[src/rtl/spi_adc_pkg.sv]
// -----------------------------------------------------------------------------
// spi_adc_pkg
// Shared definitions for the SPI ADC read-out controller:
//   - state_t     : frame sequencer states (IDLE, SETUP, HIGH, LOW, DONE)
//   - DEF_DATA_W  : default conversion word width
//   - DEF_CLK_DIV : default clk cycles per SCLK half-period
//   - cnt_w()     : counter width helper that never returns zero
// -----------------------------------------------------------------------------
`timescale 1ns/1ps

package spi_adc_pkg;

    localparam int DEF_DATA_W  = 16;
    localparam int DEF_CLK_DIV = 2;

    typedef enum logic [2:0] {
        IDLE  = 3'd0,
        SETUP = 3'd1,
        HIGH  = 3'd2,
        LOW   = 3'd3,
        DONE  = 3'd4
    } state_t;

    // Bits needed to hold values 0..n-1; at least 1 so a divide-by-1
    // counter still has a legal declaration.
    function automatic int cnt_w(input int n);
        return (n > 1) ? $clog2(n) : 1;
    endfunction

endpackage

[src/rtl/spi_adc_if.sv]
// -----------------------------------------------------------------------------
// spi_adc_if
// Bundles the ADC-side SPI pins and the parallel word output of spi_adc.
//   nDRDY   : ADC data-ready, active-low, asynchronous to clk
//   SDIN    : ADC serial data (MISO)
//   SCLK    : serial clock, idles low
//   nCS     : ADC chip select, active-low
//   SDOUT   : MOSI (only when SPI_ADC_SDOUT_EN is defined)
//   drdy    : one-cycle strobe, dataout holds a new word
//   dataout : last captured conversion word
// Modports: master = the controller, slave = the ADC / consumer side.
// Optional feature macro: SPI_ADC_SDOUT_EN.
// -----------------------------------------------------------------------------
`timescale 1ns/1ps

interface spi_adc_if
    import spi_adc_pkg::*;
#(
    parameter int DATA_W = DEF_DATA_W
);

    logic              nDRDY;
    logic              SDIN;
    logic              SCLK;
    logic              nCS;
    logic              drdy;
    logic [DATA_W-1:0] dataout;
`ifdef SPI_ADC_SDOUT_EN
    logic              SDOUT;
`endif

`ifdef SPI_ADC_SDOUT_EN
    modport master (
        input  nDRDY, SDIN,
        output SCLK, nCS, drdy, dataout, SDOUT
    );

    modport slave (
        output nDRDY, SDIN,
        input  SCLK, nCS, drdy, dataout, SDOUT
    );
`else
    modport master (
        input  nDRDY, SDIN,
        output SCLK, nCS, drdy, dataout
    );

    modport slave (
        output nDRDY, SDIN,
        input  SCLK, nCS, drdy, dataout
    );
`endif

endinterface

[src/rtl/spi_adc_sync_edge.sv]
// -----------------------------------------------------------------------------
// spi_adc_sync_edge
// Two-flop synchronizer for the asynchronous active-low nDRDY strobe,
// followed by a falling-edge detector.
//   clk     : system clock
//   res     : synchronous reset, active-low
//   async_n : raw asynchronous active-low input
//   fall    : high for one cycle after the synchronized input goes 1 -> 0
// All flops reset to 1 so releasing reset while the input is already low
// never produces a spurious edge.
// -----------------------------------------------------------------------------
`timescale 1ns/1ps

module spi_adc_sync_edge
    import spi_adc_pkg::*;
(
    input  logic clk,
    input  logic res,
    input  logic async_n,
    output logic fall
);

    logic meta;
    logic synced;
    logic prev;

    always_ff @(posedge clk) begin
        if (!res) begin
            meta   <= 1'b1;
            synced <= 1'b1;
            prev   <= 1'b1;
        end else begin
            meta   <= async_n;
            synced <= meta;
            prev   <= synced;
        end
    end

    assign fall = prev & ~synced;

endmodule

[src/rtl/spi_adc.sv]
// -----------------------------------------------------------------------------
// spi_adc
// Serial read-out controller for an external SPI ADC. After each falling
// edge of nDRDY it runs one read frame: nCS low, a SETUP half-period, then
// DATA_W SCLK periods sampling SDIN MSB-first on each SCLK rising edge.
// The word appears on dataout together with a one-cycle drdy strobe on the
// same edge that releases nCS.
//
// Ports:
//   clk : system clock (rising edge)
//   res : synchronous reset, active-low
//   bus : spi_adc_if.master (nDRDY, SDIN, SCLK, nCS, drdy, dataout[, SDOUT])
//
// Parameters:
//   DATA_W   : bits per conversion word
//   CLK_DIV  : clk cycles per SCLK half-period (minimum 1)
//   CMD_WORD : word shifted out on SDOUT (only with SPI_ADC_SDOUT_EN)
//
// Optional feature macro: SPI_ADC_SDOUT_EN adds the SDOUT transmit path.
//
// nCS low time is CLK_DIV + 2*DATA_W*CLK_DIV cycles. nDRDY edges detected
// while a frame is in progress are dropped.
// -----------------------------------------------------------------------------
`timescale 1ns/1ps

module spi_adc
    import spi_adc_pkg::*;
#(
    parameter int DATA_W  = DEF_DATA_W,
    parameter int CLK_DIV = DEF_CLK_DIV
`ifdef SPI_ADC_SDOUT_EN
    ,
    parameter logic [DATA_W-1:0] CMD_WORD = '0
`endif
)
(
    input  logic       clk,
    input  logic       res,
    spi_adc_if.master  bus
);

    localparam int DIV_W = cnt_w(CLK_DIV);
    localparam int BIT_W = cnt_w(DATA_W + 1);

    localparam logic [DIV_W-1:0] DIV_LAST = DIV_W'(CLK_DIV - 1);
    localparam logic [BIT_W-1:0] BIT_LAST = BIT_W'(DATA_W - 1);

    state_t            state;
    logic [DIV_W-1:0]  divcnt;
    logic [BIT_W-1:0]  bitcnt;
    logic [DATA_W-1:0] shreg;

    logic              ncs_r;
    logic              sclk_r;
    logic              drdy_r;
    logic [DATA_W-1:0] dataout_r;

    logic              fall;
    logic              div_last;
    logic              shift_en;

`ifdef SPI_ADC_SDOUT_EN
    logic [DATA_W-1:0] txreg;
    logic              sdout_r;
    logic              tx_load;
    logic              tx_shift;
`endif

    // nDRDY synchronizer and edge detect
    spi_adc_sync_edge u_sync (
        .clk     (clk),
        .res     (res),
        .async_n (bus.nDRDY),
        .fall    (fall)
    );

    assign div_last = (divcnt == DIV_LAST);

    // Sample SDIN on every transition into HIGH: leaving SETUP, or leaving
    // LOW when more bits remain.
    assign shift_en = div_last &&
                      ((state == SETUP) ||
                       ((state == LOW) && (bitcnt != BIT_LAST)));

    // Frame sequencer; all pin outputs are registered here.
    always_ff @(posedge clk) begin
        if (!res) begin
            state     <= IDLE;
            divcnt    <= '0;
            bitcnt    <= '0;
            ncs_r     <= 1'b1;
            sclk_r    <= 1'b0;
            drdy_r    <= 1'b0;
            dataout_r <= '0;
`ifdef SPI_ADC_SDOUT_EN
            sdout_r   <= 1'b0;
`endif
        end else begin
            drdy_r <= 1'b0;

            case (state)
                IDLE: begin
                    ncs_r  <= 1'b1;
                    sclk_r <= 1'b0;
                    if (fall) begin
                        state  <= SETUP;
                        ncs_r  <= 1'b0;
                        bitcnt <= '0;
                        divcnt <= '0;
`ifdef SPI_ADC_SDOUT_EN
                        sdout_r <= CMD_WORD[DATA_W-1];
`endif
                    end
                end

                SETUP: begin
                    if (div_last) begin
                        divcnt <= '0;
                        sclk_r <= 1'b1;
                        state  <= HIGH;
                    end else begin
                        divcnt <= divcnt + 1'b1;
                    end
                end

                HIGH: begin
                    if (div_last) begin
                        divcnt <= '0;
                        sclk_r <= 1'b0;
                        state  <= LOW;
`ifdef SPI_ADC_SDOUT_EN
                        // Next transmit bit, matching the txreg shift below.
                        sdout_r <= txreg[DATA_W-2];
`endif
                    end else begin
                        divcnt <= divcnt + 1'b1;
                    end
                end

                LOW: begin
                    if (div_last) begin
                        divcnt <= '0;
                        bitcnt <= bitcnt + 1'b1;
                        if (bitcnt == BIT_LAST) begin
                            // Last bit already shifted in: close the frame.
                            state     <= DONE;
                            ncs_r     <= 1'b1;
                            drdy_r    <= 1'b1;
                            dataout_r <= shreg;
`ifdef SPI_ADC_SDOUT_EN
                            sdout_r   <= 1'b0;
`endif
                        end else begin
                            sclk_r <= 1'b1;
                            state  <= HIGH;
                        end
                    end else begin
                        divcnt <= divcnt + 1'b1;
                    end
                end

                DONE: begin
                    state <= IDLE;
                end

                default: begin
                    state  <= IDLE;
                    ncs_r  <= 1'b1;
                    sclk_r <= 1'b0;
                end
            endcase
        end
    end

    // Receive shift register; contents are irrelevant until DONE copies
    // them, so it carries no reset.
    always_ff @(posedge clk) begin
        if (shift_en) begin
            shreg <= {shreg[DATA_W-2:0], bus.SDIN};
        end
    end

`ifdef SPI_ADC_SDOUT_EN
    assign tx_load  = (state == IDLE) && fall;
    assign tx_shift = (state == HIGH) && div_last;

    // Transmit shift register: loaded as the frame opens, advanced on
    // each SCLK falling edge.
    always_ff @(posedge clk) begin
        if (tx_load) begin
            txreg <= CMD_WORD;
        end else if (tx_shift) begin
            txreg <= {txreg[DATA_W-2:0], 1'b0};
        end
    end

    assign bus.SDOUT = sdout_r;
`endif

    assign bus.nCS     = ncs_r;
    assign bus.SCLK    = sclk_r;
    assign bus.drdy    = drdy_r;
    assign bus.dataout = dataout_r;

endmodule

[src/flat_wrapper.sv]
// flat-port wrapper written by rule: the top's interface ports become plain ports
module spi_adc_flat import spi_adc_pkg::*;
#(
    parameter int DATA_W  = DEF_DATA_W,
    parameter int CLK_DIV = DEF_CLK_DIV

)
  (clk, res, bus_nDRDY, bus_SDIN, bus_SCLK, bus_nCS, bus_drdy, bus_dataout);
  spi_adc_if #(.DATA_W(DATA_W)) bus_i ();
  input  logic clk;
  input  logic res;
  input wire logic [$bits(bus_i.nDRDY)-1:0] bus_nDRDY;
  input wire logic [$bits(bus_i.SDIN)-1:0] bus_SDIN;
  output wire logic [$bits(bus_i.SCLK)-1:0] bus_SCLK;
  output wire logic [$bits(bus_i.nCS)-1:0] bus_nCS;
  output wire logic [$bits(bus_i.drdy)-1:0] bus_drdy;
  output wire logic [$bits(bus_i.dataout)-1:0] bus_dataout;
  assign bus_i.nDRDY = bus_nDRDY;
  assign bus_i.SDIN = bus_SDIN;
  assign bus_SCLK = bus_i.SCLK;
  assign bus_nCS = bus_i.nCS;
  assign bus_drdy = bus_i.drdy;
  assign bus_dataout = bus_i.dataout;
  spi_adc #(.DATA_W(DATA_W), .CLK_DIV(CLK_DIV)) u_core (.clk(clk), .res(res), .bus(bus_i));
endmodule
[config.mk]
export PLATFORM = asap7
export DESIGN_NAME = spi_adc_flat
export DESIGN_NICKNAME = d
export VERILOG_FILES = /design/src/rtl/spi_adc_pkg.sv /design/src/rtl/spi_adc_if.sv /design/src/rtl/spi_adc_sync_edge.sv /design/src/rtl/spi_adc.sv /design/src/flat_wrapper.sv
export SDC_FILE = /design/constraint.sdc
export NUM_CORES = 1
export LEC_CHECK = 0
export BUFFER_PORTS_ARGS = -buffer_cell BUFx4_ASAP7_75t_R
export CORE_ASPECT_RATIO = 2
export CORE_UTILIZATION = 29
export CORNER = BC
export DETAILED_ROUTE_END_ITERATION = 10
export PLACE_DENSITY_LB_ADDON = 0.1
export SYNTH_ARGS = -nofsm -noshare
export SYNTH_HDL_FRONTEND = slang
export SYNTH_SLANG_ARGS = --single-unit
[constraint.sdc]
# times in ps, capacitances in fF
create_clock -name clk -period 295 [get_ports clk]
set_input_delay 14.75 -clock clk [delete_from_list [all_inputs] [get_ports clk]]
set_output_delay 14.75 -clock clk [all_outputs]
set_load 2 [all_outputs]
[asap7_excerpts/config.mk]
# From asap7/config.mk (excerpt)
# A value set with ?= is a default, which the design's own settings replace.
export DONT_USE_CELLS          = *x1p*_ASAP7* *xp*_ASAP7*
export DONT_USE_CELLS          += SDF* ICG*
export IO_PLACER_H             ?= M4
export IO_PLACER_V             ?= M5
export PLACE_DENSITY ?= 0.60
export MIN_ROUTING_LAYER       ?= M2
export MIN_CLK_ROUTING_LAYER   ?= M4
export MAX_ROUTING_LAYER       ?= M7
[asap7_excerpts/tech.lef]
# From asap7/lef/asap7_tech_1x_201209.lef (excerpt)
LAYER M2
  TYPE ROUTING ;
  DIRECTION HORIZONTAL ;
  WIDTH 0.018 ;
  PITCH 0.045 0.036 ;
END M2
LAYER M3
  TYPE ROUTING ;
  DIRECTION VERTICAL ;
  PITCH 0.036 ;
  WIDTH 0.018 ;
END M3
LAYER M4
  TYPE ROUTING ;
  DIRECTION HORIZONTAL ;
  PITCH 0.048 ;
  WIDTH 0.024 ;
END M4
LAYER M5
  TYPE ROUTING ;
  DIRECTION VERTICAL ;
  PITCH 0.048 ;
  WIDTH 0.024 ;
END M5
LAYER M6
  TYPE ROUTING ;
  DIRECTION HORIZONTAL ;
  PITCH 0.064 ;
  WIDTH 0.032 ;
END M6
LAYER M7
  TYPE ROUTING ;
  DIRECTION VERTICAL ;
  PITCH 0.064 ;
  WIDTH 0.032 ;
  TYPE ROUTING ;
  DIRECTION VERTICAL ;
END M7
# From asap7/lef/asap7sc7p5t_28_R_1x_220121a.lef (excerpt)
SITE asap7sc7p5t
  CLASS CORE ;
  SIZE 0.054 BY 0.270 ;
END asap7sc7p5t
[asap7_excerpts/setRC.tcl]
# From asap7/setRC.tcl (excerpt)
# kohm/um and fF/um, for estimates until the routed wires are extracted.
set_layer_rc -layer M2 -resistance 4.62311E-02 -capacitance 1.84542E-01
set_layer_rc -layer M3 -resistance 3.63251E-02 -capacitance 1.53955E-01
set_layer_rc -layer M4 -resistance 2.03083E-02 -capacitance 1.89434E-01
set_layer_rc -layer M5 -resistance 1.93005E-02 -capacitance 1.71593E-01
set_layer_rc -layer M6 -resistance 1.18619E-02 -capacitance 1.76146E-01
set_layer_rc -layer M7 -resistance 1.25311E-02 -capacitance 1.47030E-01
set_wire_rc -signal -resistance 3.23151E-02 -capacitance 1.73323E-01
set_wire_rc -clock -resistance 5.13971E-02 -capacitance 1.44549E-01
[asap7_excerpts/cells.lib]
/* Parts of the Liberty data used for synthesis and timing (excerpt, values as in the source). It
   holds, for a selection of cell families, the type with the most total area after synthesis (run
   1). Some cells of the worst setup path after synthesis (run 1) are included. Some of that path's
   arcs have their delay table, with only the index points near the path's slews and loads. Of an
   arc's conditions, only those that set its delay on the path are kept. Further tables are
   examples, with their first few index points only. All files have the units and conditions of the
   first. Everything else is left out. */
/* asap7/lib/NLDM/asap7sc7p5t_AO_RVT_FF_nldm_211120.lib.gz */
library (asap7sc7p5t_AO_RVT_FF_nldm_211120) {
  delay_model : table_lookup;
  capacitive_load_unit (1,ff);
  leakage_power_unit : "1pW";
  time_unit : "1ps";
  voltage_unit : "1V";
  input_threshold_pct_fall : 50;
  input_threshold_pct_rise : 50;
  nom_temperature : 0;
  nom_voltage : 0.77;
  output_threshold_pct_fall : 50;
  output_threshold_pct_rise : 50;
  slew_lower_threshold_pct_fall : 10;
  slew_lower_threshold_pct_rise : 10;
  slew_upper_threshold_pct_fall : 90;
  slew_upper_threshold_pct_rise : 90;
  operating_conditions (PVT_0P77V_0C) {
    process : 1;
    temperature : 0;
    voltage : 0.77;
  }
  lu_table_template (delay_template_7x7_x1) {
    variable_1 : input_net_transition;
    variable_2 : total_output_net_capacitance;
  }
  cell (AOI21x1_ASAP7_75t_R) {
    area : 0.11664;
    pin (Y) {
      direction : output;
      function : "(!A1 * !B) + (!A2 * !B)";
      max_capacitance : 23.04;
      timing () {
        related_pin : "B";
        timing_sense : negative_unate;
        timing_type : combinational;
        when : "(A1 * !A2)";
        cell_rise (delay_template_7x7_x1) {
          index_1 ("5, 10");
          index_2 ("0.36, 0.72");
          values ( \
            "6.58224, 7.57425", \
            "8.05003, 9.04459" \
          );
        }
      }
    }
    pin (A1) {
      direction : input;
      capacitance : 1.23979;
      rise_capacitance : 1.22328;
      fall_capacitance : 1.23979;
    }
    pin (A2) {
      direction : input;
      capacitance : 1.08977;
      rise_capacitance : 1.08884;
      fall_capacitance : 1.08977;
    }
    pin (B) {
      direction : input;
      capacitance : 1.24162;
      rise_capacitance : 1.24162;
      fall_capacitance : 1.23913;
    }
  }
}
/* asap7/lib/NLDM/asap7sc7p5t_INVBUF_RVT_FF_nldm_220122.lib.gz */
library (asap7sc7p5t_INVBUF_RVT_FF_nldm_211120) {
  lu_table_template (delay_template_7x7_x1) {
    variable_1 : input_net_transition;
    variable_2 : total_output_net_capacitance;
  }
  cell (BUFx3_ASAP7_75t_R) {
    area : 0.08748;
    pin (Y) {
      direction : output;
      function : "A";
      max_capacitance : 92.16;
      timing () {
        related_pin : "A";
        timing_sense : positive_unate;
        timing_type : combinational;
        cell_fall (delay_template_7x7_x1) {
          index_1 ("20, 40, 80");
          index_2 ("5.76, 11.52");
          values ( \
            "21.196, 26.0084", \
            "26.0286, 30.9357", \
            "32.795, 37.8172" \
          );
        }
      }
    }
    pin (A) {
      direction : input;
      capacitance : 0.693513;
      rise_capacitance : 0.693366;
      fall_capacitance : 0.693513;
    }
  }
  cell (INVx1_ASAP7_75t_R) {
    area : 0.04374;
    leakage_power () {
      value : 32.6162;
    }
    pin (Y) {
      direction : output;
      function : "!A";
      max_capacitance : 46.08;
    }
    pin (A) {
      direction : input;
      capacitance : 0.683716;
      rise_capacitance : 0.683678;
      fall_capacitance : 0.683716;
    }
  }
}
/* asap7/lib/NLDM/asap7sc7p5t_OA_RVT_FF_nldm_211120.lib.gz */
library (asap7sc7p5t_OA_RVT_FF_nldm_211120) {
  lu_table_template (delay_template_7x7_x1) {
    variable_1 : input_net_transition;
    variable_2 : total_output_net_capacitance;
  }
  cell (OA211x2_ASAP7_75t_R) {
    area : 0.11664;
    leakage_power () {
      value : 109.87;
    }
    pin (Y) {
      direction : output;
      function : "(A1 * B * C) + (A2 * B * C)";
      max_capacitance : 92.16;
    }
    pin (A1) {
      direction : input;
      capacitance : 0.541166;
      rise_capacitance : 0.536639;
      fall_capacitance : 0.541166;
    }
    pin (A2) {
      direction : input;
      capacitance : 0.570419;
      rise_capacitance : 0.570067;
      fall_capacitance : 0.570419;
    }
    pin (B) {
      direction : input;
      capacitance : 0.437017;
      rise_capacitance : 0.437017;
      fall_capacitance : 0.430291;
    }
    pin (C) {
      direction : input;
      capacitance : 0.447261;
      rise_capacitance : 0.447261;
      fall_capacitance : 0.439142;
    }
  }
  cell (OA31x2_ASAP7_75t_R) {
    area : 0.2187;
    pin (Y) {
      direction : output;
      function : "(A1 * B1) + (A2 * B1) + (A3 * B1)";
      max_capacitance : 92.16;
      timing () {
        related_pin : "A3";
        timing_sense : positive_unate;
        timing_type : combinational;
        cell_fall (delay_template_7x7_x1) {
          index_1 ("20, 40");
          index_2 ("5.76, 11.52, 23.04");
          values ( \
            "27.2529, 34.5097, 48.1611", \
            "31.3087, 38.7722, 52.4516" \
          );
        }
      }
    }
    pin (A1) {
      direction : input;
      capacitance : 0.976859;
      rise_capacitance : 0.958731;
      fall_capacitance : 0.976859;
    }
    pin (A2) {
      direction : input;
      capacitance : 0.981166;
      rise_capacitance : 0.965254;
      fall_capacitance : 0.981166;
    }
    pin (A3) {
      direction : input;
      capacitance : 1.15869;
      rise_capacitance : 1.15869;
      fall_capacitance : 1.1571;
    }
    pin (B1) {
      direction : input;
      capacitance : 0.556164;
      rise_capacitance : 0.556164;
      fall_capacitance : 0.54864;
    }
  }
}
/* asap7/lib/NLDM/asap7sc7p5t_SIMPLE_RVT_FF_nldm_211120.lib.gz */
library (asap7sc7p5t_SIMPLE_RVT_FF_nldm_250407) {
  lu_table_template (delay_template_7x7) {
    variable_1 : input_net_transition;
    variable_2 : total_output_net_capacitance;
  }
  power_lut_template (power_template_7x7) {
    variable_1 : input_transition_time;
    variable_2 : total_output_net_capacitance;
  }
  cell (AND3x1_ASAP7_75t_R) {
    area : 0.08748;
    cell_leakage_power : 64.4823;
    leakage_power () {
      value : 64.4823;
    }
    pin (Y) {
      direction : output;
      function : "(A * B * C)";
      max_capacitance : 46.08;
      timing () {
        related_pin : "C";
        timing_sense : positive_unate;
        timing_type : combinational;
        cell_fall (delay_template_7x7) {
          index_1 ("10, 20");
          index_2 ("0.72, 1.44");
          values ( \
            "13.1027, 15.0537", \
            "15.9746, 17.9579" \
          );
        }
      }
      internal_power () {
        related_pin : "C";
        rise_power (power_template_7x7) {
          index_1 ("5, 10, 20");
          index_2 ("0.72, 1.44, 2.88");
          values ( \
            "0.362125, 0.371959, 0.383826", \
            "0.351447, 0.361175, 0.373079", \
            "0.34154, 0.347904, 0.358508" \
          );
        }
      }
    }
    pin (A) {
      direction : input;
      capacitance : 0.653322;
      rise_capacitance : 0.652422;
      fall_capacitance : 0.653322;
    }
    pin (B) {
      direction : input;
      capacitance : 0.612447;
      rise_capacitance : 0.612447;
      fall_capacitance : 0.601276;
    }
    pin (C) {
      direction : input;
      capacitance : 0.645417;
      rise_capacitance : 0.645417;
      fall_capacitance : 0.633478;
    }
  }
  cell (OR4x2_ASAP7_75t_R) {
    area : 0.11664;
    pin (Y) {
      direction : output;
      function : "(A) + (B) + (C) + (D)";
      max_capacitance : 92.16;
      timing () {
        related_pin : "A";
        timing_sense : positive_unate;
        timing_type : combinational;
        cell_fall (delay_template_7x7) {
          index_1 ("10, 20, 40");
          index_2 ("2.88, 5.76");
          values ( \
            "32.2239, 37.4677", \
            "34.8224, 40.0703", \
            "40.4556, 45.665" \
          );
        }
      }
    }
    pin (A) {
      direction : input;
      capacitance : 0.656953;
      rise_capacitance : 0.656953;
      fall_capacitance : 0.655805;
    }
    pin (B) {
      direction : input;
      capacitance : 0.61397;
      rise_capacitance : 0.602273;
      fall_capacitance : 0.61397;
    }
    pin (C) {
      direction : input;
      capacitance : 0.611683;
      rise_capacitance : 0.599487;
      fall_capacitance : 0.611683;
    }
    pin (D) {
      direction : input;
      capacitance : 0.629715;
      rise_capacitance : 0.616013;
      fall_capacitance : 0.629715;
    }
  }
}
/* asap7/lib/NLDM/asap7sc7p5t_SEQ_RVT_FF_nldm_220123.lib */
library (asap7sc7p5t_SEQ_RVT_FF_nldm_220123) {
  lu_table_template (delay_template_7x7) {
    variable_1 : input_net_transition;
    variable_2 : total_output_net_capacitance;
  }
  power_lut_template (passive_power_template_7x1) {
    variable_1 : input_transition_time;
  }
  cell (DFFHQNx1_ASAP7_75t_R) {
    area : 0.2916;
    leakage_power () {
      value : 150.698;
    }
    pin (QN) {
      direction : output;
      function : "IQN";
      max_capacitance : 46.08;
      timing () {
        related_pin : "CLK";
        timing_sense : non_unate;
        timing_type : rising_edge;
        cell_fall (delay_template_7x7) {
          index_1 ("5, 10, 20");
          index_2 ("1.44, 2.88, 5.76");
          values ( \
            "35.789, 41.5655, 50.4255", \
            "37.3171, 43.095, 51.954", \
            "40.0331, 45.8049, 54.6668" \
          );
        }
      }
    }
    pin (CLK) {
      direction : input;
      capacitance : 0.52201;
      rise_capacitance : 0.517449;
      fall_capacitance : 0.52201;
      internal_power () {
        when : "(!D * !QN)";
        fall_power (passive_power_template_7x1) {
          index_1 ("5, 10, 20");
          values ( \
            "0.729938, 0.724046, 0.718802" \
          );
        }
      }
    }
    pin (D) {
      direction : input;
      capacitance : 0.62135;
      rise_capacitance : 0.62135;
      fall_capacitance : 0.619256;
    }
    ff (IQN,IQNN) {
      clocked_on : "CLK";
      next_state : "!D";
    }
  }
}
# Word level (Yosys, flattened, before mapping)
# Cells that the tools add are included.
# word_totals
reg_bits	47
out_inout_bits	19
elab_cells	66
# op_classes
addsub	2
n_eq_ne	12
n_mux	22
bitwise	4
n_reduce_logical	15
# ops
cell	n
$mux 3	5
$pmux 3 s4	1
$reduce_and 3->1	4
$mux 1	10
$mux 5	2
$pmux 5 s2	1
$ne 2x1->1 const B	4
$eq 3x2->1 const B	2
$reduce_or 3->1	2
$add 5x1->5 const B	1
$eq 5x4->1 const B	1
$ne 5x4->1 const B	1
$reduce_and 5->1	1
$ne 2x2->1 const B	2
$pmux 1 s4	1
$reduce_and 4->1	1
$reduce_bool 2->1	2
$eq 3x1->1 const B	1
$eq 3x3->1 const B	1
$logic_not 3->1	1
$not 1->1	3
$pmux 1 s3	1
$logic_and 1x1->1	2
$pmux 1 s2	1
4 further kinds	4

# Logic depth before layout (Yosys ltp)
# Gate-level depths: netlist (run 1).
# logic_depth
depth_word	4
depth_mapped	6

# Hierarchy
# Synthesis (run 1) repeated with hierarchy kept, for this count alone.
# unflattened
hier_cells	229
area_unflattened_um2	29.262
# modules_own_cells
mod	instances	cells_each	area_each_um2
spi_adc	1	220	27.892
spi_adc_sync_edge	1	9	1.371

# Worst setup path after synthesis (run 1)
# Ideal clock, no wire load.
# synth_path
path_kind	reg2reg
from	reg u_core.bitcnt[0]
to	reg u_core.shreg[10]
setup_time_ps	15.1
arrival_ps	161.7
t_required_ps	279.9
slack_ps	118.2
path_stages_with_launch	6
path_buffers	1
synth_period_minus_slack_ps	176.8
cell_sequence	DFFHQNx1 OR4x2 OA31x2 BUFx3 AND3x1 AOI21x1
# synth_between
elab_chain_len	4
# synth_lines
element	line	source
start, declared	spi_adc.sv:50	logic [BIT_W-1:0] bitcnt;
start signal, assigned	spi_adc.sv:143	bitcnt <= bitcnt + 1'b1;
$ne 5x4->1	spi_adc.sv:83	((state == LOW) && (bitcnt != BIT_LAST)));
$logic_and 1x1->1	spi_adc.sv:83	
$logic_or 1x1->1	spi_adc.sv:82	((state == SETUP) ||
$logic_and 1x1->1	spi_adc.sv:81	assign shift_en = div_last &&
end signal, assigned	spi_adc.sv:179	shreg <= {shreg[DATA_W-2:0], bus.SDIN};
end, declared	spi_adc.sv:51	logic [DATA_W-1:0] shreg;
# Every way passes these cells.
# A chain may end at the register's enable or synchronous reset.

# Worst setup path in the final report (run 1)
# layout_path
from	reg u_core.bitcnt[0]
to	reg u_core.shreg[0]
# The elaborated chain is that of the path after synthesis.

# The excerpt's cells in the synthesized netlist (run 1)
# synth_cell_usage
cell_type	n	area_um2
DFFHQNx1	47	13.705
AND3x1	25	2.187
OA211x2	18	2.100
INVx1	43	1.881
AOI21x1	15	1.750
BUFx3	5	0.437
OA31x2	1	0.219
OR4x2	1	0.117
other types (20)	63	6.255
total	218	28.650

# Slew, load and delay along the worst setup path after synthesis (run 1)
# Ideal clock, no wire load.
# synth_path_start
path_kind	reg2reg
launch_clk_at_ps	0.0
# synth_arcs
cell_type	pins	edge_in_out	in_slew_ps	fanout	output_load_fF	cell_delay_ps	out_arrival_ps
DFFHQNx1	CLK to QN	rise to fall	0.0	5	3.79	42.8	42.8
OR4x2	A to Y	fall to fall	29.0	5	5.62	42.3	85.2
OA31x2	A3 to Y	fall to fall	23.1	9	7.35	29.9	115.1
BUFx3	A to Y	fall to fall	23.9	10	6.24	22.5	137.6
AND3x1	C to Y	fall to fall	13.9	1	1.24	15.6	153.3
AOI21x1	B to Y	fall to rise	8.8	1	0.62	8.4	161.7
# synth_capture
arrival_ps	161.7
t_required_ps	279.9
slack_ps	118.2

==> impl_results.html, run 1 <==
<table>
<tr><th>Metric</th><th>Value</th></tr>
<tr><th colspan="2">CTS</th></tr>
<tr><td>Clock transition at path regs</td><td>20 ps</td></tr>
<tr><td>Clock root buffer</td><td>BUFx4</td></tr>
<tr><td>Hold bufs inserted after CTS</td><td>4</td></tr>
<tr><td>Number of sinks driven by the clock tree</td><td>47</td></tr>
<tr><td>Clock Latency Late Sink</td><td>43 ps</td></tr>
<tr><td>Post-CTS setup repair buffer count</td><td>0</td></tr>
<tr><td>Number of resized instances in the post-cts repair step</td><td>0</td></tr>
<tr><td>CTS buffer count</td><td>5</td></tr>
<tr><td>Clock Tree Buf Depth</td><td>2</td></tr>
<tr><td>CTS H-tree depth</td><td>2</td></tr>
<tr><td>CTS tree</td><td>built</td></tr>
<tr><th colspan="2">Timing</th></tr>
<tr><td>Post-Route Setup TNS</td><td>0 ps</td></tr>
<tr><td>Max transition margin</td><td>78.1%</td></tr>
<tr><td>Skew final</td><td>2.64 ps</td></tr>
<tr><td>Fmax</td><td>4.83 GHz</td></tr>
<tr><td>Final Hold Viols</td><td>0</td></tr>
<tr><td>Number of slew-limit violations in the final report</td><td>0</td></tr>
<tr><td>Unrepaired setup endpoints after global routing</td><td>false</td></tr>
<tr><td>Worst slack on hold paths</td><td>9.31 ps</td></tr>
<tr><td>Setup violations, final</td><td>0</td></tr>
<tr><td>Slew at the pin closest to its max-slew limit</td><td>70.0 ps</td></tr>
<tr><td>Post-route clock period utilization</td><td>70.2%</td></tr>
<tr><td>Period minus WS final</td><td>207 ps</td></tr>
<tr><th colspan="2">Power</th></tr>
<tr><td>Peak VDD IR</td><td>2.72 mV</td></tr>
<tr><td>Clock Power Share</td><td>27.3%</td></tr>
<tr><td>Net Sw Power</td><td>134 µW</td></tr>
<tr><td>Leak</td><td>0.0215 µW</td></tr>
<tr><td>Power per cell area</td><td>14,100 nW/µm²</td></tr>
<tr><td>Reg power frac</td><td>59.3%</td></tr>
<tr><td>Switching part of the total</td><td>27.9%</td></tr>
<tr><td>Combinational group share of total power</td><td>13.3%</td></tr>
<tr><td>Internal cell power</td><td>346 µW</td></tr>
<tr><th colspan="2">Critical path</th></tr>
<tr><td>Kind of capture point of the worst setup path</td><td>register</td></tr>
<tr><td>Largest delay share family, worst path</td><td>simple AND/OR/NAND/NOR gates</td></tr>
<tr><td>Critical-path maximum fanout</td><td>18</td></tr>
<tr><td>Data required time at the worst endpoint</td><td>332 ps</td></tr>
<tr><td>Maximum single-stage delay on the critical path</td><td>49 ps</td></tr>
<tr><td>Critical path data arrival time</td><td>244 ps</td></tr>
<tr><td>CP Launch Type</td><td>register</td></tr>
<tr><td>Cell at the slowest stage of the critical path</td><td>DFFHQNx1</td></tr>
<tr><td>Ordered cell list for the critical path</td><td>OR4x2 -&gt; OA31x2 -&gt; NAND2x2 -&gt; AO21x1</td></tr>
<tr><td>Startpoint-to-endpoint class of the critical path</td><td>register to register</td></tr>
<tr><td>Critical path buffers and inverters</td><td>0</td></tr>
<tr><th colspan="2">Min path</th></tr>
<tr><td>Worst hold path type</td><td>input pin to register</td></tr>
<tr><th colspan="2">Die</th></tr>
<tr><td>Die boundary width</td><td>9.03 µm</td></tr>
<tr><td>Overall die area</td><td>145 µm²</td></tr>
<tr><td>I/O pin count</td><td>23</td></tr>
<tr><td>Starting density of the core</td><td>29.9%</td></tr>
<tr><td>Die span in y</td><td>16.1 µm</td></tr>
<tr><td>Core outline area</td><td>95.9 µm²</td></tr>
<tr><td>Cell Rows</td><td>51</td></tr>
<tr><th colspan="2">Placement</th></tr>
<tr><td>Placed Cells</td><td>331</td></tr>
<tr><td>Number of port buffers</td><td>22</td></tr>
<tr><td>DPL Wire Length</td><td>367 µm</td></tr>
<tr><td>GP Congestion</td><td>0.486</td></tr>
<tr><th colspan="2">Cells and area</th></tr>
<tr><td>Layout Area Growth over Synthesis</td><td>18.6%</td></tr>
<tr><td>Proportion of layout cells with a drive suffix above 1</td><td>29.0%</td></tr>
<tr><td>Number of non-filler instances in the completed layout</td><td>343</td></tr>
<tr><td>Total Nets Final</td><td>244</td></tr>
<tr><td>Final antenna diode count</td><td>0</td></tr>
<tr><th colspan="2">Job</th></tr>
<tr><td>Max-cap violation count</td><td>0</td></tr>
<tr><th colspan="2">Yosys</th></tr>
<tr><td>Sequential area share after synthesis</td><td>47.8%</td></tr>
<tr><td>Number of nets in the synthesized netlist</td><td>222</td></tr>
<tr><td>Most area-consuming cells after synthesis</td><td>DFFHQNx1, AND3x1, OA211x2, INVx1, AOI21x1</td></tr>
<tr><td>Seq cells post-synth</td><td>47</td></tr>
<tr><td>Number of instances in the synthesized netlist</td><td>218</td></tr>
<tr><td>Cell area after synthesis</td><td>28.7 µm²</td></tr>
<tr><td>Average cell area after synthesis</td><td>0.131 µm²</td></tr>
<tr><td>Post-synth cell types</td><td>28</td></tr>
<tr><td>Yosys warning count</td><td>1</td></tr>
<tr><td>Largest area contributor in the synthesized netlist</td><td>DFFHQNx1</td></tr>
<tr><td>Top-area cell type share of the netlist area</td><td>47.8%</td></tr>
<tr><th colspan="2">Detailed routing</th></tr>
<tr><td>Initial DRC count</td><td>21</td></tr>
<tr><td>Total via count in the routed design</td><td>1,805</td></tr>
<tr><td>Number of optimization iterations in the first detailed-route pass</td><td>3</td></tr>
<tr><td>DRC violations left</td><td>0</td></tr>
<tr><td>Antenna viol nets, final</td><td>0</td></tr>
<tr><td>Final WL</td><td>512 µm</td></tr>
<tr><td>Average via count per standard cell</td><td>5.26</td></tr>
<tr><td>WL/cell</td><td>1.49 µm</td></tr>
<tr><th colspan="2">Global route</th></tr>
<tr><td>Global-route wire length before repair</td><td>849 µm</td></tr>
<tr><td>Largest net degree at the start of global routing</td><td>32</td></tr>
<tr><td>Total GRT Usage</td><td>4.74%</td></tr>
<tr><td>Total gr overflow</td><td>0</td></tr>
<tr><td>Via count of the first global-routing pass</td><td>1,798</td></tr>
<tr><th colspan="2">Run status</th></tr>
<tr><td>Result of the run</td><td>finished, final reports clean</td></tr>
</table>
[stage by stage]
stage          total power [µW]  util (%)  setup slack (ps)  instance area [µm²]
6_report                    480      35.4              87.9                 34.0
5_1_grt                     497      35.4              82.6                 34.0
4_1_cts                     485      35.4              90.3                 34.0
3_5_place_dp                359      34.4              86.1                 33.0
3_3_place_gp                359      34.4              86.7                 33.0
2_1_floorplan               350         -               118                 28.6
[cell usage in the layout, fill, tap and decap left out]
cell type	instances
AND2x2	1
AND3x1	25
AND4x1	3
AND5x1	1
AO21x1	19
AO221x1	1
AOI21x1	15
BUFx2	5
BUFx3	2
BUFx4	27
DFFHQNx1	47
INVx1	43
INVx3	2
NAND2x1	6
NAND2x2	2
NAND3x1	1
NOR2x1	1
NOR2x2	1
OA211x2	18
OA21x2	5
OA31x2	1
OAI21x1	4
OR2x2	3
OR3x1	1
OR4x1	3
OR4x2	1
OR5x1	1
XNOR2x2	1
XOR2x2	1
[power by group through the flow]
| stage | Combinational [µW] | Sequential (µW) | Clock [µW] |
|---|---|---|---|
| 2_1_floorplan | 59.5 | 291 | 0 |
| 3_3_place_gp | 63.3 | 296 | 0 |
| 3_5_place_dp | 63.2 | 296 | 0 |
| 4_1_cts | 64.4 | 285 | 135 |
| 5_1_grt | 67.9 | 287 | 142 |
| 6_report | 64.0 | 285 | 131 |
[layer usage]
metal / track usage [%] / vias to the layer above / routed length, µm
M3: 10.8 / 44 / 291
M2: 8.47 / 971 / 176
M7: 0 / - / 0
M1: - / 772 / -
M4: 1.32 / 18 / 23
M6: 0 / 0 / 0
M5: 2.21 / 0 / 21
[synth_stat cells, drive strengths merged]
master  number
AOI21       15
XOR2         1
AND2         1
AND5         1
NAND2        8
OR5          1
DFFHQN      47
OR4          4
AND3        25
AND4         3
OA21         5
NOR2         2
XNOR2        1
INV         43
OR2          3
OA211       18
OA31         1
BUF         13
AO21        19
OR3          1
OAI21        4
AO221        1
NAND3        1
[cell families after synthesis]
logic type / after synthesis / synth area share (%)
AND/OR/NAND/NOR: 50 / 16.7
buffers and inverters: 56 / 10.4
AO/OA/AOI/OAI: 63 / 23.9
XOR/XNOR: 2 / 1.12
flip-flops: 47 / 47.8
[layout make-up]
| class | instances | area (µm²) |
|---|---|---|
| Fill cell | 512 | 62.0 |
| Sequential cell | 47 | 13.7 |
| Multi-Input combinational cell | 115 | 12.0 |
| Tap cell | 102 | 2.97 |
| Timing Repair Buffer | 28 | 2.71 |
| Inverter | 43 | 1.88 |
| Clock buffer | 6 | 0.583 |
| Clock inverter | 2 | 0.146 |
[worst paths after layout]
kind                                    startpoint  cells after the start  slack (ps)                   end
worst max-delay path              u_core.bitcnt[0]                      4          88       u_core.shreg[0]
worst min-delay path                           res                      3           9    u_core.u_sync.prev
worst max register to register    u_core.bitcnt[0]                      4          88       u_core.shreg[0]
worst min register to register  u_core.u_sync.meta                      1          32  u_core.u_sync.synced
[worst reg2reg max path, stage by stage, from the launching register on]
cell	delay (ps)
DFFHQNx1	49
OR4x2	44
OA31x2	39
NAND2x2	47
AO21x1	23
[sequential cells by signal (all words and copies together) (netlist names)]
| signal | count |
|---|---|
| u_core.bus.dataout | 16 |
| u_core.shreg | 16 |
| u_core.bitcnt | 5 |
| u_core.state | 3 |
| u_core.bus.SCLK | 1 |
| u_core.bus.drdy | 1 |
| u_core.bus.nCS | 1 |
| u_core.div_last | 1 |
| u_core.u_sync.meta | 1 |
| u_core.u_sync.prev | 1 |
| u_core.u_sync.synced | 1 |
No activity file was read; power rests on OpenSTA's default activity.
==> run 2, diff against run 1 <==
--- a/config.mk
+++ b/config.mk
@@ -5,6 +5,7 @@
 export SDC_FILE = /design/constraint.sdc
 export NUM_CORES = 1
 export LEC_CHECK = 0
+export ABC_AREA = 1
 export BUFFER_PORTS_ARGS = -buffer_cell BUFx4_ASAP7_75t_R
 export CORE_ASPECT_RATIO = 2
 export CORE_UTILIZATION = 29
==> constraint.sdc (replaced) <==
# times in ps, capacitances in fF
create_clock -name clk -period 170 [get_ports clk]
set_input_delay 8.5 -clock clk [delete_from_list [all_inputs] [get_ports clk]]
set_output_delay 8.5 -clock clk [all_outputs]
set_load 2 [all_outputs]
==> impl_results.html, run 2 <==
<table>
<tr><th>Metric</th><th>Value</th></tr>
<tr><th colspan="2">Run status</th></tr>
<tr><td>Result of the run</td><td>finished, final reports clean</td></tr>
<tr><th colspan="2">Yosys</th></tr>
<tr><td>Top_reg_cell synth</td><td>DFFHQNx1</td></tr>
<tr><td>Combinational family with the most area after synthesis</td><td>simple AND/OR/NAND/NOR gates</td></tr>
<tr><td>Most area-consuming cells after synthesis</td><td>DFFHQNx1, AOI21x1, NOR3x1, OAI21x1, INVx1</td></tr>
<tr><td>Top post-synthesis cells by count</td><td>DFFHQNx1, AOI21x1, INVx1</td></tr>
<tr><td>Average cell area after synthesis</td><td>0.139 µm²</td></tr>
<tr><td>Sequential area share after synthesis</td><td>41.0%</td></tr>
<tr><td>Seq cells post-synth</td><td>47</td></tr>
<tr><td>Cell area after synthesis</td><td>33.4 µm²</td></tr>
<tr><td>Most instantiated library cell after synthesis</td><td>DFFHQNx1</td></tr>
<tr><td>Yosys warning count</td><td>1</td></tr>
<tr><td>Share of synthesized registers carrying an async set or reset</td><td>0%</td></tr>
<tr><td>Share of the synthesized area in compound gates (AO/OA/AOI/OAI)</td><td>23.6%</td></tr>
<tr><td>Largest area contributor in the synthesized netlist</td><td>DFFHQNx1</td></tr>
<tr><td>Number of nets in the synthesized netlist</td><td>245</td></tr>
<tr><td>Top-area cell type share of the netlist area</td><td>41.0%</td></tr>
<tr><td>Number of instances in the synthesized netlist</td><td>241</td></tr>
<tr><td>Share of synthesized cell area in and, or, nand and nor gates</td><td>24.0%</td></tr>
<tr><td>Area share of xor/xnor cells in the synthesized design</td><td>0.480%</td></tr>
<tr><td>Area share of fa/ha/maj cells after synthesis</td><td>0%</td></tr>
<tr><td>Post-synth cell types</td><td>23</td></tr>
<tr><th colspan="2">Critical path</th></tr>
<tr><td>R2R depth</td><td>8</td></tr>
<tr><td>Largest delay share family, worst path</td><td>flip-flops</td></tr>
<tr><td>Startpoint-to-endpoint class of the critical path</td><td>register to register</td></tr>
<tr><td>Data required time at the worst endpoint</td><td>201 ps</td></tr>
<tr><td>Kind of capture point of the worst setup path</td><td>register</td></tr>
<tr><td>Critical path buffers and inverters</td><td>2</td></tr>
<tr><td>Internal reg-to-reg setup slack</td><td>3 ps</td></tr>
<tr><td>Critical-path maximum fanout</td><td>4</td></tr>
<tr><td>Worst R2R End</td><td>u_core.bitcnt[3]</td></tr>
<tr><td>CP Launch Type</td><td>register</td></tr>
<tr><td>Launching point of the worst reg2reg path</td><td>u_core.state[0]</td></tr>
<tr><td>Cell at the slowest stage of the critical path</td><td>DFFHQNx2</td></tr>
<tr><td>Critical path data arrival time</td><td>198 ps</td></tr>
<tr><td>Ordered cell list for the critical path</td><td>BUFx6f -&gt; NAND2x2 -&gt; NOR2x2 -&gt; OAI21x1 -&gt; NAND2x2 -&gt; BUFx6f -&gt; NAND3x1 -&gt; AOI21x1</td></tr>
<tr><td>Maximum single-stage delay on the critical path</td><td>50 ps</td></tr>
<tr><th colspan="2">Global route</th></tr>
<tr><td>Total gr overflow</td><td>0</td></tr>
<tr><td>Largest net degree at the start of global routing</td><td>21</td></tr>
<tr><td>Via count of the first global-routing pass</td><td>1,986</td></tr>
<tr><td>Total GRT Usage</td><td>4.56%</td></tr>
<tr><td>Global-route wire length before repair</td><td>948 µm</td></tr>
<tr><th colspan="2">Cells and area</th></tr>
<tr><td>Total Nets Final</td><td>307</td></tr>
<tr><td>Layout Area Growth over Synthesis</td><td>28.1%</td></tr>
<tr><td>Area used by sequential logic in the layout</td><td>13.8 µm²</td></tr>
<tr><td>Proportion of layout cells with a drive suffix above 1</td><td>32.9%</td></tr>
<tr><td>Number of non-filler instances in the completed layout</td><td>414</td></tr>
<tr><td>Area of combinational cells with multiple inputs</td><td>16.3 µm²</td></tr>
<tr><td>Most common cell after layout, fill and taps aside</td><td>AOI21x1</td></tr>
<tr><td>Layout filler cell count</td><td>584</td></tr>
<tr><td>Leading cell types in the layout, fill and taps excluded</td><td>AOI21x1, DFFHQNx1, INVx1</td></tr>
<tr><td>Final antenna diode count</td><td>0</td></tr>
<tr><th colspan="2">CTS</th></tr>
<tr><td>Clock Tree Buf Depth</td><td>2</td></tr>
<tr><td>Clock transition at path regs</td><td>20 ps</td></tr>
<tr><td>CTS buffer count</td><td>5</td></tr>
<tr><td>Number of resized instances in the post-cts repair step</td><td>0</td></tr>
<tr><td>Number of sinks driven by the clock tree</td><td>47</td></tr>
<tr><td>CTS H-tree depth</td><td>2</td></tr>
<tr><td>Clock Latency Late Sink</td><td>43 ps</td></tr>
<tr><td>CTS tree</td><td>built</td></tr>
<tr><td>Clock root buffer</td><td>BUFx4</td></tr>
<tr><th colspan="2">Timing</th></tr>
<tr><td>Max transition margin</td><td>72.3%</td></tr>
<tr><td>Slew at the pin closest to its max-slew limit</td><td>88.7 ps</td></tr>
<tr><td>Period minus WS final</td><td>167 ps</td></tr>
<tr><td>Final Hold Viols</td><td>0</td></tr>
<tr><td>Setup violations, final</td><td>0</td></tr>
<tr><td>Worst slack on hold paths</td><td>6.59 ps</td></tr>
<tr><td>Unrepaired setup endpoints after global routing</td><td>true</td></tr>
<tr><td>PnR worst setup slack</td><td>2.67 ps</td></tr>
<tr><td>Fmax</td><td>5.98 GHz</td></tr>
<tr><td>Post-route clock period utilization</td><td>98.4%</td></tr>
<tr><td>Skew final</td><td>2.67 ps</td></tr>
<tr><td>Number of slew-limit violations in the final report</td><td>0</td></tr>
<tr><th colspan="2">Job</th></tr>
<tr><td>Max-cap violation count</td><td>0</td></tr>
<tr><th colspan="2">Detailed routing</th></tr>
<tr><td>Routed length on M3</td><td>327 µm</td></tr>
<tr><td>Total via count in the routed design</td><td>2,005</td></tr>
<tr><td>DRC violations left</td><td>0</td></tr>
<tr><td>Post-route M2 wirelength</td><td>195 µm</td></tr>
<tr><td>Average via count per standard cell</td><td>4.84</td></tr>
<tr><td>Final WL</td><td>565 µm</td></tr>
<tr><td>DR WL M4</td><td>24 µm</td></tr>
<tr><td>Antenna viol nets, final</td><td>0</td></tr>
<tr><td>Number of optimization iterations in the first detailed-route pass</td><td>2</td></tr>
<tr><td>Initial DRC count</td><td>34</td></tr>
<tr><td>WL/cell</td><td>1.36 µm</td></tr>
<tr><th colspan="2">Die</th></tr>
<tr><td>Die boundary width</td><td>9.59 µm</td></tr>
<tr><td>Die span in y</td><td>17.2 µm</td></tr>
<tr><td>Cell Rows</td><td>55</td></tr>
<tr><td>Core outline area</td><td>112 µm²</td></tr>
<tr><td>Overall die area</td><td>165 µm²</td></tr>
<tr><td>I/O pin count</td><td>23</td></tr>
<tr><td>Starting density of the core</td><td>29.8%</td></tr>
<tr><th colspan="2">Placement</th></tr>
<tr><td>Number of port buffers</td><td>22</td></tr>
<tr><td>GP Congestion</td><td>0.492</td></tr>
<tr><td>Placed Cells</td><td>391</td></tr>
<tr><td>DPL Wire Length</td><td>446 µm</td></tr>
<tr><td>Worst setup slack after placement</td><td>3.85 ps</td></tr>
<tr><th colspan="2">Power</th></tr>
<tr><td>Total chip power</td><td>1280 µW</td></tr>
<tr><td>Leak</td><td>0.0274 µW</td></tr>
<tr><td>Power per cell area</td><td>29,800 nW/µm²</td></tr>
<tr><td>Peak VDD IR</td><td>7.64 mV</td></tr>
<tr><th colspan="2">Min path</th></tr>
<tr><td>Hold depth</td><td>4</td></tr>
<tr><td>Worst hold path type</td><td>input pin to register</td></tr>
<tr><td>Min-Delay Startpoint</td><td>bus_nDRDY</td></tr>
<tr><td>Hold Path Sink</td><td>u_core.u_sync.meta</td></tr>
</table>
[run 2: metrics by stage]
stage | setup TNS, ps | area [µm²] | utilization (%)
after floorplan | -171 | 33.7 | -
after global placement | 0 | 40.9 | 36.4
after detailed placement | 0 | 40.9 | 36.4
after CTS | 0 | 41.9 | 37.3
after global routing | -11.9 | 42.8 | 38.2
final | 0 | 42.8 | 38.2
[run 2: kinds of logic (layout without fill, tap and decap cells)]
family	after synthesis	after routing
AO/OA/AOI/OAI	69	69
AND/OR/NAND/NOR	64	64
buffers and inverters	60	123
flip-flops	47	47
XOR/XNOR	1	1
[run 2: worst register-to-register path: cells and delay by family (launching register included)]
family	cells	stage delay [ps]
AOI/OAI and AO/OA	2	25
buffers and inverters	2	35
DFF	1	50
and+or+nand+nor	4	44
[run 2: what timing repair did]
action / 4_1_cts / 5_1_grt
hold endpoints to repair: 2 / 0
setup buffers: 0 / 10
endpoints found under the setup margin: 0 / 9
hold buffers: 4 / 0
[run 2: power by group]
part | internal [µW] | switching [µW] | total, µW
Clock | 84.8 | 141 | 226
Sequential | 483 | 39.5 | 522
Combinational | 214 | 315 | 529
[run 2: how the worst max path moves through the flow]
stage                     startpoint               end  depth (start not counted)
finish               u_core.state[0]  u_core.bitcnt[3]                          8
global route         u_core.state[0]  u_core.bitcnt[3]                          8
CTS                  u_core.state[0]  u_core.bitcnt[1]                          8
detailed placement   u_core.state[0]    u_core.bus.nCS                          8
global placement     u_core.state[2]    u_core.bus.nCS                          8
floorplan           u_core.bitcnt[1]  u_core.shreg[10]                          8
[run 2: layer usage]
metal / vias to the layer above / track usage [%] / part of all wire [%]
M6: 0 / 0 / 0
M5: 0 / 1.80 / 3.4
M3: 49 / 10.4 / 58
M7: - / 0 / 0
M2: 1055 / 8.47 / 35
M1: 886 / - / -
M4: 15 / 1.22 / 4.2
[run 2: cell type report]
type                       instances  share of cell area, %
clock inverter                     2                  0.340
sequential                        47                   32.1
multi-input combinational        134                   38.0
clock buffer                       6                   1.36
tap                              110                   7.49
timing repair buffer              68                   15.7
inverter                          47                   5.04
==> run 3, diff against run 2 <==
--- a/config.mk
+++ b/config.mk
@@ -5,12 +5,12 @@
 export SDC_FILE = /design/constraint.sdc
 export NUM_CORES = 1
 export LEC_CHECK = 0
-export ABC_AREA = 1
-export BUFFER_PORTS_ARGS = -buffer_cell BUFx4_ASAP7_75t_R
+export ABC_AREA = 0
 export CORE_ASPECT_RATIO = 2
 export CORE_UTILIZATION = 29
 export CORNER = BC
 export DETAILED_ROUTE_END_ITERATION = 10
+export DONT_BUFFER_PORTS = 1
 export PLACE_DENSITY_LB_ADDON = 0.1
 export SYNTH_ARGS = -nofsm -noshare
 export SYNTH_HDL_FRONTEND = slang
==> impl_results.html, run 3 (synthesis results as in run 1) <==
<table>
<tr><th>Metric</th><th>Value</th></tr>
<tr><th colspan="2">Placement</th></tr>
<tr><td>GP Congestion</td><td>0.494</td></tr>
<tr><td>DPL Wire Length</td><td>404 µm</td></tr>
<tr><td>Area post-placement</td><td>32.6 µm²</td></tr>
<tr><td>Placed Cells</td><td>327</td></tr>
<tr><td>Number of port buffers</td><td>0</td></tr>
<tr><th colspan="2">Detailed routing</th></tr>
<tr><td>Initial DRC count</td><td>38</td></tr>
<tr><td>Antenna viol nets, final</td><td>0</td></tr>
<tr><td>Post-route M2 wirelength</td><td>190 µm</td></tr>
<tr><td>Final WL</td><td>545 µm</td></tr>
<tr><td>Number of optimization iterations in the first detailed-route pass</td><td>4</td></tr>
<tr><td>DRC violations left</td><td>0</td></tr>
<tr><td>DR WL M4</td><td>26 µm</td></tr>
<tr><td>WL/cell</td><td>1.58 µm</td></tr>
<tr><td>Routed length on M3</td><td>313 µm</td></tr>
<tr><td>Total via count in the routed design</td><td>1,812</td></tr>
<tr><td>Average via count per standard cell</td><td>5.24</td></tr>
<tr><th colspan="2">Cells and area</th></tr>
<tr><td>Final antenna diode count</td><td>0</td></tr>
<tr><td>Most common cell after layout, fill and taps aside</td><td>DFFHQNx1</td></tr>
<tr><td>Proportion of layout cells with a drive suffix above 1</td><td>30.3%</td></tr>
<tr><td>Total Nets Final</td><td>247</td></tr>
<tr><td>Non-Filler Cell Area, Final</td><td>35.0 µm²</td></tr>
<tr><td>Util after Layout</td><td>36.5%</td></tr>
<tr><td>Number of non-filler instances in the completed layout</td><td>346</td></tr>
<tr><td>Layout Area Growth over Synthesis</td><td>22.2%</td></tr>
<tr><td>Leading cell types in the layout, fill and taps excluded</td><td>DFFHQNx1, INVx1, AND3x1</td></tr>
<tr><th colspan="2">Timing</th></tr>
<tr><td>Skew final</td><td>2.42 ps</td></tr>
<tr><td>Final Hold Viols</td><td>0</td></tr>
<tr><td>Number of slew-limit violations in the final report</td><td>0</td></tr>
<tr><td>Setup violations, final</td><td>0</td></tr>
<tr><td>Post-route clock period utilization</td><td>97.9%</td></tr>
<tr><td>Worst slack on hold paths</td><td>9.38 ps</td></tr>
<tr><td>Fmax</td><td>6.01 GHz</td></tr>
<tr><td>Period minus WS final</td><td>166 ps</td></tr>
<tr><td>Unrepaired setup endpoints after global routing</td><td>true</td></tr>
<tr><td>Slew at the pin closest to its max-slew limit</td><td>79.9 ps</td></tr>
<tr><td>Post-Route Setup TNS</td><td>0 ps</td></tr>
<tr><td>Max transition margin</td><td>75.0%</td></tr>
<tr><th colspan="2">Critical path</th></tr>
<tr><td>Critical path data arrival time</td><td>203 ps</td></tr>
<tr><td>Kind of capture point of the worst setup path</td><td>register</td></tr>
<tr><td>Internal reg-to-reg setup slack</td><td>4 ps</td></tr>
<tr><td>Data required time at the worst endpoint</td><td>206 ps</td></tr>
<tr><td>CP Launch Type</td><td>register</td></tr>
<tr><td>R2R depth</td><td>4</td></tr>
<tr><td>Launching point of the worst reg2reg path</td><td>u_core.div_last</td></tr>
<tr><td>Worst R2R End</td><td>u_core.bitcnt[3]</td></tr>
<tr><td>Critical-path maximum fanout</td><td>6</td></tr>
<tr><td>Startpoint-to-endpoint class of the critical path</td><td>register to register</td></tr>
<tr><th colspan="2">Power</th></tr>
<tr><td>Clock Power Share</td><td>39.8%</td></tr>
<tr><td>Reg power frac</td><td>47.1%</td></tr>
<tr><td>Leak</td><td>0.0235 µW</td></tr>
<tr><td>Internal cell power</td><td>798 µW</td></tr>
<tr><td>Combinational group share of total power</td><td>13.1%</td></tr>
<tr><td>Peak VDD IR</td><td>9.64 mV</td></tr>
<tr><td>Switching part of the total</td><td>23.1%</td></tr>
<tr><td>Net Sw Power</td><td>239 µW</td></tr>
<tr><td>Power per cell area</td><td>29,600 nW/µm²</td></tr>
<tr><th colspan="2">Die</th></tr>
<tr><td>Die boundary width</td><td>9.03 µm</td></tr>
<tr><td>Overall die area</td><td>145 µm²</td></tr>
<tr><td>Core outline area</td><td>95.9 µm²</td></tr>
<tr><td>Die span in y</td><td>16.1 µm</td></tr>
<tr><td>Starting density of the core</td><td>29.9%</td></tr>
<tr><td>I/O pin count</td><td>23</td></tr>
<tr><td>Cell Rows</td><td>51</td></tr>
<tr><th colspan="2">CTS</th></tr>
<tr><td>CTS buffer count</td><td>5</td></tr>
<tr><td>Clock transition at path regs</td><td>20 ps</td></tr>
<tr><td>Clock Tree Buf Depth</td><td>2</td></tr>
<tr><td>CTS tree</td><td>built</td></tr>
<tr><td>Clock Latency Late Sink</td><td>43 ps</td></tr>
<tr><td>CTS H-tree depth</td><td>2</td></tr>
<tr><td>Number of sinks driven by the clock tree</td><td>47</td></tr>
<tr><td>Clock root buffer</td><td>BUFx4</td></tr>
<tr><th colspan="2">Global route</th></tr>
<tr><td>Total GRT Usage</td><td>4.94%</td></tr>
<tr><td>Global-route wire length before repair</td><td>871 µm</td></tr>
<tr><td>Total gr overflow</td><td>0</td></tr>
<tr><td>Largest net degree at the start of global routing</td><td>32</td></tr>
<tr><td>Via count of the first global-routing pass</td><td>1,788</td></tr>
<tr><th colspan="2">Job</th></tr>
<tr><td>Max-cap violation count</td><td>0</td></tr>
<tr><th colspan="2">Run status</th></tr>
<tr><td>Result of the run</td><td>finished, final reports clean</td></tr>
<tr><th colspan="2">Min path</th></tr>
<tr><td>Worst hold path type</td><td>input pin to register</td></tr>
<tr><td>Hold Path Sink</td><td>u_core.shreg[0]</td></tr>
<tr><td>Hold depth</td><td>5</td></tr>
<tr><td>Min-Delay Startpoint</td><td>bus_SDIN</td></tr>
</table>
## run 3: cell count changes in the layout (fill, tap and decap cells not counted), moves of 4 or more
cell	change
BUFx3	-16
NAND3x1	-6
AND3x1	+25
AOI21x1	-29
OAI21x1	-15
BUFx4	-22
NAND2x1	-12
NOR2x1	-5
INVx2	-4
BUFx2	+4
BUFx6f	-4
AO21x1	+15
OA211x2	+18
NOR3x1	-18
## run 3: area by class of cell
| class | instances | area [µm²] |
|---|---|---|
| fill | 490 | 60.9 |
| sequential | 47 | 13.7 |
| multi-input combinational | 115 | 12.0 |
| tap | 102 | 2.97 |
| timing repair buffer | 31 | 2.86 |
| inverter | 43 | 1.88 |
| clock buffer | 8 | 1.62 |
## run 3: metal layers
metal,vias to the layer above,share of wire (%),GRT usage (%)
M7,-,0,0
M5,0,2.8,1.79
M6,0,0,0
M3,50,57,11.6
M2,967,35,8.83
M4,17,4.8,1.37
M1,778,-,-
## run 3: worst max-delay path: stages (launching register included)
cell	delay, ps
DFFHQNx2	52
OR2x2	24
OR5x1	37
XOR2x2	27
AND3x1	17
## run 3: repair_timing
item	4_1_cts	5_1_grt
endpoints found under the setup margin	0	2
hold endpoints to repair	32	0
setup buffers	0	1
resized for setup	0	1
hold buffers	10	0
## run 3: worst max path at each step
stage                           from  depth (start not counted)  slack, ps                to
global route        u_core.bitcnt[2]                          5       -0.4    u_core.bus.nCS
global placement    u_core.bitcnt[2]                          5        0.2    u_core.bus.nCS
detailed placement  u_core.bitcnt[3]                          5        0.4    u_core.bus.nCS
finish               u_core.div_last                          4          4  u_core.bitcnt[3]
floorplan           u_core.bitcnt[0]                          5         -6  u_core.shreg[10]
CTS                  u_core.div_last                          4          2  u_core.bitcnt[3]
## run 3: through the flow
step / setup WS (ps) / total power (µW)
4_1_cts: 2.41 / 1050
5_1_grt: -0.373 / 1070
6_report: 3.56 / 1040
2_1_floorplan: -6.33 / 609
3_3_place_gp: 0.215 / 635
3_5_place_dp: 0.360 / 635
## run 3: power by group through the flow
| stage | registers [µW] | clock network, µW | logic, µW |
|---|---|---|---|
| 2_1_floorplan | 505 | 0 | 104 |
| 3_3_place_gp | 507 | 0 | 129 |
| 3_5_place_dp | 507 | 0 | 128 |
| 4_1_cts | 489 | 421 | 137 |
| 5_1_grt | 492 | 432 | 143 |
| 6_report | 489 | 413 | 136 |
